`config.mk`:
```
export PLATFORM = ihp-sg13g2
export DESIGN_NAME = dispense_sequencer_flat
export DESIGN_NICKNAME = d
export VERILOG_FILES = /design/src/rtl/dispense_sequencer_if.sv /design/src/rtl/dispense_sequencer.sv /design/src/flat_wrapper.sv
export SDC_FILE = /design/constraint.sdc
export NUM_CORES = 1
export LEC_CHECK = 0
export BUFFER_PORTS_ARGS = -buffer_cell sg13g2_buf_2
export CAP_MARGIN = 30
export CORE_MARGIN = 24
export CORE_UTILIZATION = 45
export CTS_CLUSTER_SIZE = 8
export DETAILED_ROUTE_END_ITERATION = 6
export GPL_ROUTABILITY_DRIVEN = 1
export GPL_TIMING_DRIVEN = 0
export RECOVER_POWER = 100
export SKIP_LAST_GASP = 1
export SYNTH_ARGS = -nofsm -noshare
export SYNTH_HDL_FRONTEND = slang
export SYNTH_SLANG_ARGS = --single-unit
```
`constraint.sdc`:
```
create_clock -name clk -period 2 [get_ports clk]
set_input_delay 0.2 -clock clk [delete_from_list [all_inputs] [get_ports clk]]
set_output_delay 0.2 -clock clk [all_outputs]
set_load 0.02 [all_outputs]
```
`src/rtl/dispense_sequencer_if.sv`:
```
// ============================================================================
//  Module      : dispense_if
//  Description : Button/abort/dose request inputs and servo/status outputs of
//                the dispense sequencer, bundled for connection as one port.
//  Revision    : 1.0 - initial release
// ============================================================================
`default_nettype none
`timescale 1ns/1ps

interface dispense_if;
  logic        button;        // raw asynchronous button level, 1 = pressed
  logic [2:0]  doses;         // doses per request, 0 means 1
  logic        abort;         // synchronous level abort
  logic        servo_switch;  // servo position request, 1 = open
  logic        busy;          // sequencer not idle
  logic        done;          // one-cycle pulse at end of cooldown
  logic [15:0] dose_count;    // saturating count of doses started

  // Board side: drives the request inputs, observes servo and status
  modport master (
    output button, doses, abort,
    input  servo_switch, busy, done, dose_count
  );

  // Sequencer side
  modport slave (
    input  button, doses, abort,
    output servo_switch, busy, done, dose_count
  );
endinterface

`default_nettype wire

```
`src/rtl/dispense_sequencer.sv`:
```
// ============================================================================
//  Module      : dispense_sequencer
//  Description : Debounces the dispense button and runs the servo through a
//                timed open/settle cycle per dose followed by a cooldown
//                lockout. Feeds the switch input of servo_n_pos.
//  Revision    : 1.0 - initial release
// ============================================================================
`default_nettype none
`timescale 1ns/1ps

module dispense_sequencer #(
  parameter int DEBOUNCE_CYCLES = 1000000,
  parameter int OPEN_CYCLES     = 25000000,
  parameter int SETTLE_CYCLES   = 25000000,
  parameter int COOLDOWN_CYCLES = 50000000,
  parameter int CNT_W           = 26
) (
  input  wire logic clk,
  input  wire logic rst_n,
  dispense_if.slave bus
);

  typedef enum logic [1:0] {
    S_IDLE     = 2'd0,
    S_OPEN     = 2'd1,
    S_SETTLE   = 2'd2,
    S_COOLDOWN = 2'd3
  } state_t;

  // Terminal counts: a phase of N cycles ends when the timer shows N-1
  localparam logic [CNT_W-1:0] c_deb_last    = CNT_W'(DEBOUNCE_CYCLES - 1);
  localparam logic [CNT_W-1:0] c_open_last   = CNT_W'(OPEN_CYCLES - 1);
  localparam logic [CNT_W-1:0] c_settle_last = CNT_W'(SETTLE_CYCLES - 1);
  localparam logic [CNT_W-1:0] c_cool_last   = CNT_W'(COOLDOWN_CYCLES - 1);
  localparam logic [CNT_W-1:0] c_one         = CNT_W'(1);

  state_t           r_state;
  state_t           w_next_state;

  logic             r_sync1;
  logic             r_sync2;
  logic             r_deb;
  logic             r_deb_q;
  logic [CNT_W-1:0] r_deb_cnt;
  logic [CNT_W-1:0] r_timer;
  logic [2:0]       r_rem;
  logic             r_servo;
  logic             r_busy;
  logic             r_done;
  logic [15:0]      r_dose_count;

  logic             w_start;
  logic             w_timer_last;
  logic             w_phase_change;

  // Two-flop synchronizer for the asynchronous button level
  always_ff @(posedge clk or negedge rst_n) begin
    if (!rst_n) begin
      r_sync1 <= 1'b0;
      r_sync2 <= 1'b0;
    end else begin
      r_sync1 <= bus.button;
      r_sync2 <= r_sync1;
    end
  end

  // Debouncer: accept a new level only after it has differed for DEBOUNCE_CYCLES samples
  always_ff @(posedge clk or negedge rst_n) begin
    if (!rst_n) begin
      r_deb     <= 1'b0;
      r_deb_q   <= 1'b0;
      r_deb_cnt <= '0;
    end else begin
      r_deb_q <= r_deb;
      if (r_sync2 != r_deb) begin
        if (r_deb_cnt == c_deb_last) begin
          r_deb     <= r_sync2;
          r_deb_cnt <= '0;
        end else begin
          r_deb_cnt <= r_deb_cnt + c_one;
        end
      end else begin
        r_deb_cnt <= '0;
      end
    end
  end

  // A request is a rising edge of the debounced level; held buttons never retrigger
  assign w_start = r_deb & ~r_deb_q;

  // Next-state logic; abort outranks timer expiry in OPEN and SETTLE
  always_comb begin
    w_next_state = r_state;
    w_timer_last = 1'b0;
    case (r_state)
      S_IDLE: begin
        if (w_start && !bus.abort) begin
          w_next_state = S_OPEN;
        end
      end
      S_OPEN: begin
        w_timer_last = (r_timer == c_open_last);
        if (bus.abort) begin
          w_next_state = S_COOLDOWN;
        end else if (w_timer_last) begin
          w_next_state = S_SETTLE;
        end
      end
      S_SETTLE: begin
        w_timer_last = (r_timer == c_settle_last);
        if (bus.abort) begin
          w_next_state = S_COOLDOWN;
        end else if (w_timer_last) begin
          w_next_state = (r_rem != 3'd0) ? S_OPEN : S_COOLDOWN;
        end
      end
      S_COOLDOWN: begin
        w_timer_last = (r_timer == c_cool_last);
        if (w_timer_last) begin
          w_next_state = S_IDLE;
        end
      end
      default: begin
        w_next_state = S_IDLE;
      end
    endcase
  end

  assign w_phase_change = (w_next_state != r_state);

  // State register
  always_ff @(posedge clk or negedge rst_n) begin
    if (!rst_n) begin
      r_state <= S_IDLE;
    end else begin
      r_state <= w_next_state;
    end
  end

  // Shared phase timer (restarts on every state change) and remaining-dose register
  always_ff @(posedge clk or negedge rst_n) begin
    if (!rst_n) begin
      r_timer <= '0;
      r_rem   <= 3'd0;
    end else begin
      if (w_phase_change || (r_state == S_IDLE)) begin
        r_timer <= '0;
      end else begin
        r_timer <= r_timer + c_one;
      end

      if (w_next_state == S_COOLDOWN) begin
        r_rem <= 3'd0;
      end else if ((r_state == S_IDLE) && (w_next_state == S_OPEN)) begin
        r_rem <= (bus.doses == 3'd0) ? 3'd1 : bus.doses;
      end else if ((r_state == S_OPEN) && (w_next_state == S_SETTLE)) begin
        r_rem <= r_rem - 3'd1;
      end
    end
  end

  // Registered outputs, decoded from the state being entered
  always_ff @(posedge clk or negedge rst_n) begin
    if (!rst_n) begin
      r_servo      <= 1'b0;
      r_busy       <= 1'b0;
      r_done       <= 1'b0;
      r_dose_count <= 16'd0;
    end else begin
      r_servo <= (w_next_state == S_OPEN);
      r_busy  <= (w_next_state != S_IDLE);
      r_done  <= (r_state == S_COOLDOWN) && (w_next_state == S_IDLE);
      if ((w_next_state == S_OPEN) && (r_state != S_OPEN) && (r_dose_count != 16'hFFFF)) begin
        r_dose_count <= r_dose_count + 16'd1;
      end
    end
  end

  assign bus.servo_switch = r_servo;
  assign bus.busy         = r_busy;
  assign bus.done         = r_done;
  assign bus.dose_count   = r_dose_count;

endmodule

`default_nettype wire

```
`src/flat_wrapper.sv`:
```
// flat-port wrapper written by rule: the top's interface ports become plain ports
module dispense_sequencer_flat 
#(
  parameter int DEBOUNCE_CYCLES = 1000000,
  parameter int OPEN_CYCLES     = 25000000,
  parameter int SETTLE_CYCLES   = 25000000,
  parameter int COOLDOWN_CYCLES = 50000000,
  parameter int CNT_W           = 26
)
  (clk, rst_n, bus_button, bus_doses, bus_abort, bus_servo_switch, bus_busy, bus_done, bus_dose_count);
  dispense_if bus_i ();
  input  wire logic clk;
  input  wire logic rst_n;
  input wire logic [$bits(bus_i.button)-1:0] bus_button;
  input wire logic [$bits(bus_i.doses)-1:0] bus_doses;
  input wire logic [$bits(bus_i.abort)-1:0] bus_abort;
  output wire logic [$bits(bus_i.servo_switch)-1:0] bus_servo_switch;
  output wire logic [$bits(bus_i.busy)-1:0] bus_busy;
  output wire logic [$bits(bus_i.done)-1:0] bus_done;
  output wire logic [$bits(bus_i.dose_count)-1:0] bus_dose_count;
  assign bus_i.button = bus_button;
  assign bus_i.doses = bus_doses;
  assign bus_i.abort = bus_abort;
  assign bus_servo_switch = bus_i.servo_switch;
  assign bus_busy = bus_i.busy;
  assign bus_done = bus_i.done;
  assign bus_dose_count = bus_i.dose_count;
  dispense_sequencer #(.DEBOUNCE_CYCLES(DEBOUNCE_CYCLES), .OPEN_CYCLES(OPEN_CYCLES), .SETTLE_CYCLES(SETTLE_CYCLES), .COOLDOWN_CYCLES(COOLDOWN_CYCLES), .CNT_W(CNT_W)) u_core (.clk(clk), .rst_n(rst_n), .bus(bus_i));
endmodule
```
==> results.toml, run 1 <==
[global_route]
antenna_found_initial = 0
gr-usage-all-layers_pct = 5.116
grt_pass1_wl_um = 18600
grt.overflow.total = 0
grt_start_max_net_pins = 17
first_global_vias = 3133

[sta]
hold_slack_ns = 0.06599
relSlewSlack_pct = 81.17
fmaxAchievable_mhz = 526.7
drv_fanout = 1
hold_violations = 0
setup_viol = 0
fin_tns_setup_ns = 0
worstMarginPinSlew_ns = 0.4722
drv_slew = 0
finalCritPeriodShare_pct = 94.93
fin_skew_ns = 0.005784
post-route-min-period_ns = 1.899

[finish]
fill_cells = 850
area_growth_pct = 12.44
final_cell_mix = "75 x dfrbpq_1, 70 x nor2_1, 61 x buf_1"
fin_cells = 481
mostFrequentLayoutCell = "dfrbpq_1"
drive_above_1_share_pct = 8.732
antennaDiodeCount = 0
fin_util_pct = 53.27
fin_nets = 490

[setup_path]
crit_chain = "nand2b_1 -> or4_1 -> buf_1 -> nor4_2 -> buf_1 -> a21o_1 -> a221oi_1 -> buf_4 -> buf_4 -> buf_16 -> buf_2 -> nand3_1 -> xnor2_1"
critPathKind = "flop to flop"
slowest_stage = "dfrbpq_1"
cp_num_buf_inv = 6
path_max_fanout = 8
max_stage_delay_ns = 0.22
cp-start-kind = "flop"
crit_family = "buffers and inverters"
cp.arrival_ns = 2.10
end_kind = "flop"
cp.required_ns = 2.20

[yosys]
synth_area_leaders = "dfrbpq_1 54%, xnor2_1 7.4%, nor2_1 7.0%"
yosysTopAreaCell = "dfrbpq_1"
synth_cell_types = 32
synth_top_area_share_pct = 53.97
ys_seq_area_share_pct = 53.97
syn_avg_cell_area_um2 = 18.02
synth_flop_cell = "dfrbpq_1"
ys_ff_latch = 80
syn-num-nets = 410
synthCells = 403
synth_area_um2 = 7261
yosys_warnings = 1

[min_path]
min_path_type = "primary input to flop"

[floorplan]
dieArea_um2 = 30630
taps = 0
core-area_um2 = 15330
die_h_um = 175.0
rows = 32
pin_count = 26
initial_core_util_pct = 47.37
die_w_um = 175.0

[route]
drc = 0
via_per_inst = 6.164
wirelength_um = 11150
wire_per_inst_um = 23.17
drtAntennaViolNets = 0
vias = 2965
initialDrtViolationCount = 154
firstDrtPassIters = 4

[cts]
clock-sinks = 80
cts_tree = "done"
clkLatencyLatePin_ns = 0.33
clockRootBuffer = "buf_4"
path_clk_slew_ns = 0.03
cts_htree_levels = 4
clockBufferDepth = 2
cts_made_buffers = 17

[power]
ir_drop_v = 0.004838
power_per_cell_area_nw_per_um2 = 436.5
p_leak_nw = 487.1

[placed_design]
dp_hpwl_um = 8112
port-buffer-count = 25
dp_cells = 450
gp_congestion = 0.4886

[status]
status = "complete, but fails checks"
violations = "max-fanout violations"

[job]
cap_violations = 0
area by class of cell:
cell class	count	area [um2]	share of cell area [%]
Sequential cell	80	3928	48.11
Multi-Input combinational cell	299	3173	38.87
Inverter	12	65.32	0.8000
Timing Repair Buffer	61	469.9	5.756
Buffer	12	136.1	1.667
Clock buffer	17	391.9	4.800
worst paths after layout:
| path | from | to | slack, ns | cells past startpoint |
|---|---|---|---|---|
| max | u_core.r_timer[9] | u_core.bus.dose_count[4] | 0.10 | 13 |
| min | bus_doses[2] | u_core.r_rem[2] | 0.07 | 3 |
| max reg2reg | u_core.r_timer[9] | u_core.bus.dose_count[4] | 0.10 | 13 |
| min reg2reg | u_core.r_sync1 | u_core.r_sync2 | 0.20 | 0 |
| max in group asynchronous | rst_n | u_core.r_timer[5] | 1.18 | 4 |
| min in group asynchronous | rst_n | u_core.r_timer[22] | 0.32 | 2 |
synthesized netlist by cell type, types with 5 or more instances:
cell,count
xor2_1,28
nand3_1,22
nor2_1,70
xnor2_1,37
and4_1,6
nor2b_1,5
nand4_1,27
and3_1,5
nor4_1,9
nand2_1,29
and2_1,12
inv_1,12
buf_1,8
nand2b_1,7
a21oi_1,5
nor3_1,7
dfrbpq_1,80
worst reg2reg max path, stage by stage, from the launching register on:
cell,delay (ns)
dfrbpq_1,0.22
nand2b_1,0.10
or4_1,0.22
buf_1,0.10
nor4_2,0.19
buf_1,0.15
a21o_1,0.18
a221oi_1,0.07
buf_4,0.10
buf_4,0.10
buf_16,0.08
buf_2,0.11
nand3_1,0.06
xnor2_1,0.09
state kept, by name, indices dropped and copies added (netlist names):
signal,cells
u_core.bus.dose_count,16
u_core.r_deb_cnt,26
u_core.r_deb_q,1
u_core.bus.busy,1
u_core.r_sync1,1
u_core.bus.servo_switch,1
u_core.r_state,2
u_core.r_deb,1
u_core.bus.done,1
u_core.r_sync2,1
u_core.r_rem,3
u_core.r_timer,26
cell families after synthesis:
kind of cell | Yosys count | share of synthesized area [%]
mux | 4 | 0.9995
flops | 80 | 53.97
xor+xnor | 65 | 12.99
compound gates | 16 | 2.373
simple gates | 214 | 26.89
buf+inv | 24 | 2.774
what timing repair did:
action	CTS	global route
endpoints found under the setup margin	16	25
hold endpoints to repair	1	0
hold buffers	1	0
setup buffers	5	8
resized for setup	3	9
pin swaps	3	9
per-stage QoR:
step	power, mW	cell area [um2]	setup WS [ns]
4_1_cts	3.592	8107	0.0008022
2_1_floorplan	2.497	7261	0.3572
3_5_place_dp	2.585	7648	-0.3053
3_3_place_gp	2.576	7488	0.09555
6_report	3.564	8165	0.1013
5_1_grt	3.693	8165	-0.01319
power by group:
part	internal (mW)	total (mW)	switching [mW]
registers	2.30	2.38	0.0778
clock network	0.601	0.992	0.390
logic	0.0870	0.193	0.106
total	2.99	3.56	0.574
metal layers:
layer	track usage, %	routed length (um)
Metal4	0.05775	179
Metal3	8.291	4897
Metal5	0	1
Metal2	12.57	6067
Note: power is estimated with default switching activity, not from simulation.
==> inputs of run 2 (changes only) <==
--- a/config.mk
+++ b/config.mk
@@ -8,7 +8,7 @@
 export BUFFER_PORTS_ARGS = -buffer_cell sg13g2_buf_2
 export CAP_MARGIN = 30
 export CORE_MARGIN = 24
-export CORE_UTILIZATION = 45
+export CORE_UTILIZATION = 35
 export CTS_CLUSTER_SIZE = 8
 export DETAILED_ROUTE_END_ITERATION = 6
 export GPL_ROUTABILITY_DRIVEN = 1
==> run 2 against run 1 <==
The flow still finishes with violations (max-fanout violations); power is 21% higher; combinational power increased by 11%; clock skew is essentially flat; fmax grew 1.1%; critical path type unchanged; critical endpoint is now u_core.r_rem[1].
==> results.toml, run 2 (synthesized netlist as in run 1, its figures left out) <==
[global_route]
use_metal2_pct = 11.49
busiest_layer = "Metal2"
first_global_vias = 3096
grt.metal4_usage_pct = 0
grt_pass1_wl_um = 19320
gr-usage-all-layers_pct = 4.537
grt.overflow.total = 0
grt_start_max_net_pins = 17
antenna_found_initial = 0
grtUsagemetal3_pct = 7.125

[cts]
clockBufferDepth = 2
clkLatencyLatePin_ns = 0.30
cts_made_buffers = 17
cts_tree = "done"
clockRootBuffer = "buf_8"
path_clk_slew_ns = 0.03
clock-sinks = 80
cts_htree_levels = 4

[sta]
post-route-min-period_ns = 1.878
finalCritPeriodShare_pct = 93.90
fin_tns_setup_ns = 0
hold_violations = 0
fin_skew_ns = 0.006143
setup_viol = 0
drv_slew = 0
relSlewSlack_pct = 82.04
worstMarginPinSlew_ns = 0.4503
fmaxAchievable_mhz = 532.5
drv_fanout = 1

[setup_path]
path_max_fanout = 5
cp.arrival_ns = 2.04
cp-start-kind = "flop"
end_kind = "flop"
critPathKind = "flop to flop"
cp.required_ns = 2.16

[placed_design]
gp_congestion = 0.4860
port-buffer-count = 25
dp_hpwl_um = 8456
dp_cells = 452

[min_path]
min_path_type = "primary input to flop"

[status]
violations = "max-fanout violations"
status = "complete, but fails checks"

[finish]
final_cell_mix = "77 x buf_1, 72 x dfrbpq_1, 70 x nor2_1"
fin_nets = 507
antennaDiodeCount = 0
fill_cells = 1179
fin_cells = 498
drive_above_1_share_pct = 9.639
mostFrequentLayoutCell = "buf_1"
area_growth_pct = 19.77

[route]
firstDrtPassIters = 4
initialDrtViolationCount = 155
wirelength_um = 12210
via_per_inst = 6.161
drc = 0
drtAntennaViolNets = 0
wire_per_inst_um = 24.51
vias = 3068

[floorplan]
core-area_um2 = 20140
initial_core_util_pct = 36.05
rows = 37
taps = 0
die_h_um = 192.0
dieArea_um2 = 36880
pin_count = 26
die_w_um = 192.0

[power]
p_leak_nw = 770.2
ir_drop_v = 0.003820
power_per_cell_area_nw_per_um2 = 495.3

[job]
cap_violations = 0
## run 2: changes by cell type in the layout (fill, tap and decap cells not counted), sizes merged
cell / previous run / this run
buf: 89 / 106
## run 2: repair_timing
item | in CTS | in global routing
hold buffers | 1 | 0
pin swaps | 10 | 11
setup buffers | 13 | 15
endpoints found under the setup margin | 16 | 25
hold endpoints to repair | 1 | 0
resized for setup | 6 | 14
## run 2: path summary, 6_finish.rpt
path | startpoint | endpoint | slack, ns | depth (start not counted)
hold reg to reg | u_core.r_sync1 | u_core.r_sync2 | 0.20 | 0
min in group asynchronous | rst_n | u_core.r_timer[24] | 0.37 | 3
max in group asynchronous | rst_n | u_core.r_state[1] | 1.27 | 4
setup / recovery | u_core.r_timer[18] | u_core.r_rem[1] | 0.12 | 16
hold / removal | bus_doses[0] | u_core.r_rem[0] | 0.11 | 3
setup reg to reg | u_core.r_timer[18] | u_core.r_rem[1] | 0.12 | 16
## run 2: layout make-up
class                   count  area [um2]  share of cell area [%]
flip-flops and latches     80        3934                   45.23
inverters                  12       65.32                  0.7511
clock buffers              17       749.3                   8.617
repair buffers             78       620.5                   7.135
multi-input cells         299        3193                   36.72
plain buffers              12       134.3                   1.544
## run 2: layer usage
layer   up-vias  wire length [um]
Metal2     1402              6832
Metal1     1627                 -
Metal4        0               175
Metal5        -                 0
Metal3       39              5200
## run 2: through the flow
stage / hold WS (ns) / utilization (%) / cell area (um2) / setup slack (ns) / total power [mW]
finish: 0.1150 / 43.18 / 8696 / 0.1220 / 4.308
global route: 0.1014 / 43.18 / 8696 / -0.02319 / 4.439
CTS: 0.09976 / 42.45 / 8549 / 0.005447 / 4.328
detailed placement: 0.1892 / 38.05 / 7662 / -0.4473 / 2.589
global placement: 0.1891 / 37.18 / 7488 / 0.04173 / 2.570
floorplan: 0.1836 / - / 7261 / 0.3572 / 2.497
## run 2: worst max-delay path, cell delays in order (launching register included)
cell and delay [ns]:
dfrbpq_2 0.21, nand4_1 0.17, nand2b_1 0.17, buf_1 0.10, buf_1 0.07, buf_1 0.07, buf_1 0.07, buf_1 0.07
buf_1 0.06, buf_1 0.06, buf_1 0.07, buf_1 0.07, nor2_1 0.07, a221oi_1 0.13, o21ai_1 0.13, a21o_1 0.13
nand4_1 0.09
## run 2: where the power goes
part	internal [mW]	switching [mW]	total, mW
registers	2.31	0.0740	2.38
clock network	1.20	0.516	1.71
logic	0.0972	0.118	0.215
total	3.60	0.708	4.31
==> inputs of run 3 (changes only) <==
--- a/config.mk
+++ b/config.mk
@@ -5,6 +5,7 @@
 export SDC_FILE = /design/constraint.sdc
 export NUM_CORES = 1
 export LEC_CHECK = 0
+export ABC_AREA = 1
 export BUFFER_PORTS_ARGS = -buffer_cell sg13g2_buf_2
 export CAP_MARGIN = 30
 export CORE_MARGIN = 24
==> run 3 against run 2 <==
The run still ends with max-fanout violations unresolved; synthesized cell count is 8.2% higher; final area is 0.83% lower; flip-flop and latch count stayed put; global-route usage is 0.11 points higher; wire length is 2.1% lower; via count is 6.7% higher; non-clock buffer count is 24 higher; fmax is 2.0% lower.
==> results.toml, run 3 <==
[status]
status = "complete, but fails checks"
violations = "max-fanout violations"

[route]
via_per_inst = 5.826
wl_metal4_um = 195
initialDrtViolationCount = 198
wl_metal3_um = 5179
metal2_length_um = 6576
drtAntennaViolNets = 0
wirelength_um = 11950
vias = 3274
wire_per_inst_um = 21.27
drc = 0
firstDrtPassIters = 7

[power]
ir_drop_v = 0.005189
p_sw_share_pct = 13.74
p_int_mw = 3.354
pwr-share-seq_pct = 55.3
p_switching_mw = 0.5342
power_per_cell_area_nw_per_um2 = 450.9
power_frac_comb_pct = 1.2
p_leak_nw = 702.6
power.total_mw = 3.889
clkPwrFrac_pct = 43.6

[sta]
drv_slew = 0
post-route-min-period_ns = 1.917
worstMarginPinSlew_ns = 0.2560
grt_setup_unrepaired = "true"
worst_slack_ns = 0.08325
drv_fanout = 1
fin_skew_ns = 0.006566
finalCritPeriodShare_pct = 95.84
hold_slack_ns = 0.1443
fmaxAchievable_mhz = 521.7
setup_viol = 0
relSlewSlack_pct = 89.79
hold_violations = 0

[cts]
clockRootBuffer = "buf_8"
clockBufferDepth = 2
path_clk_slew_ns = 0.03
clock-sinks = 80
cts_tree = "done"
cts_made_buffers = 17
clkLatencyLatePin_ns = 0.29
cts_htree_levels = 4

[global_route]
gr-usage-all-layers_pct = 4.647
antenna_found_initial = 0
grt.overflow.total = 0
first_global_vias = 3295
grt_start_max_net_pins = 17
grt_pass1_wl_um = 19480

[finish]
multiInputGateArea_um2 = 2700
drive_above_1_share_pct = 12.81
fin_nets = 571
fin_util_pct = 45.06
area_growth_pct = 24.36
antennaDiodeCount = 0
fin_cells = 562
final_cell_mix = "98 x buf_1, 75 x dfrbpq_1, 58 x inv_1"
mostFrequentLayoutCell = "buf_1"
regArea_um2 = 3928
fill_cells = 1137

[floorplan]
die_w_um = 188.8
core-area_um2 = 19140
die_h_um = 188.8
rows = 36
initial_core_util_pct = 36.23
pin_count = 26
taps = 0
dieArea_um2 = 35630

[yosys]
synth_top_area_share_pct = 56.51
synth_flop_cell = "dfrbpq_1"
ys_ff_latch = 80
ys_top_cells_by_count = "80 x dfrbpq_1, 60 x inv_1, 60 x nand2_1"
yosysTopAreaCell = "dfrbpq_1"
syn_avg_cell_area_um2 = 15.91
yosysMostFrequentCell = "dfrbpq_1"
synth_area_leaders = "dfrbpq_1 57%, nand2_1 6.3%, nor3_1 6.0%"
synthCells = 436
ys_seq_area_share_pct = 56.51
synth_cell_types = 26
synth_area_um2 = 6935
yosys_warnings = 1
syn-num-nets = 443

[min_path]
min_path_type = "primary input to flop"
min-delay-start = "bus_doses[0]"

[placed_design]
port-buffer-count = 25
dp_cells = 481
gp_congestion = 0.4735
dp_hpwl_um = 8235
pre_cts_ws_ns = -0.4136

[setup_path]
startpoint = "u_core.r_timer[1]"
r2r_start = "u_core.r_timer[1]"
r2r_setup_slack_ns = 0.08
critPathKind = "flop to flop"
path_max_fanout = 4
cp.arrival_ns = 2.09
cp.required_ns = 2.18
end_kind = "flop"
cp-start-kind = "flop"

[job]
cap_violations = 0
-- run 3: changes by cell type after synthesis, moves of 12 or more --
cell | previous run | this run
nor2_1 | 70 | 56
nand4_1 | 27 | 7
nand2_1 | 29 | 60
a21oi_1 | 5 | 17
xnor2_1 | 37 | 8
nor3_1 | 7 | 46
xor2_1 | 28 | 8
o21ai_1 | 4 | 20
inv_1 | 12 | 60
-- run 3: timing repair --
action / 4_1_cts / 5_1_grt
pin swaps: 3 / 16
setup buffers: 32 / 37
endpoints found under the setup margin: 13 / 33
endpoints found under the hold margin: 1 / 0
gates resized for setup: 13 / 18
hold buffers: 1 / 0
-- run 3: path summary, 6_finish.rpt --
kind                                      endpoint  depth (start not counted)
worst max-delay path            u_core.r_timer[25]                         17
worst max register to register  u_core.r_timer[25]                         17
max in group asynchronous           u_core.r_sync2                          4
min in group asynchronous       u_core.r_timer[12]                          3
worst min register to register      u_core.r_sync2                          0
worst min-delay path               u_core.r_rem[0]                          3
-- run 3: area by class of cell --
type | count | share of cell area [%]
Sequential cell | 80 | 45.55
Timing Repair Buffer | 109 | 9.952
Buffer | 5 | 0.5891
Clock buffer | 17 | 8.689
Inverter | 61 | 3.913
Multi-Input combinational cell | 290 | 31.31
-- run 3: through the flow --
stage | TNS (ns) | area (um2)
after CTS | 0 | 8357
after global placement | -1.459 | 7161
after global routing | -0.3576 | 8624
final | 0 | 8624
after detailed placement | -3.138 | 7307
after floorplan | 0 | 6935
-- run 3: power by group through the flow --
stage	logic, mW	clock network (mW)	registers [mW]
after global routing	0.0505	1.78	2.15
after floorplan	0.00851	0	2.17
after global placement	0.0354	0	2.17
after CTS	0.0458	1.72	2.15
final	0.0449	1.69	2.15
after detailed placement	0.0441	0	2.17
-- run 3: cell families (layout without fill, tap and decap cells) --
group / after synthesis / count (layout) / share of synthesized area, %
buffers and inverters: 66 / 192 / 5.547
and+or+nand+nor: 235 / 235 / 29.30
DFF: 80 / 80 / 56.51
xor gates and xnor gates: 16 / 16 / 3.349
AOI/OAI and AO/OA: 38 / 38 / 5.024
muxes: 1 / 1 / 0.2616
-- run 3: critical path, stage by stage, from the launching register on --
cell and delay, ns:
dfrbpq_2 0.19, nand2_2 0.06, nor2b_2 0.07, nand2_2 0.06, nor2b_2 0.07, nand2_2 0.07
nor2b_2 0.13, inv_2 0.06, nor3_2 0.13, nand3_1 0.18, nor3_2 0.16, nand3_1 0.14
buf_2 0.11, nor3_2 0.11, buf_2 0.11, nand3_1 0.07, nand2_1 0.04, nor2b_1 0.03
-- run 3: routing by layer --
layer	global-route usage, %	part of all wire (%)
Metal5	0	0
Metal4	0.1113	1.6
Metal3	7.386	43
Metal2	11.55	55
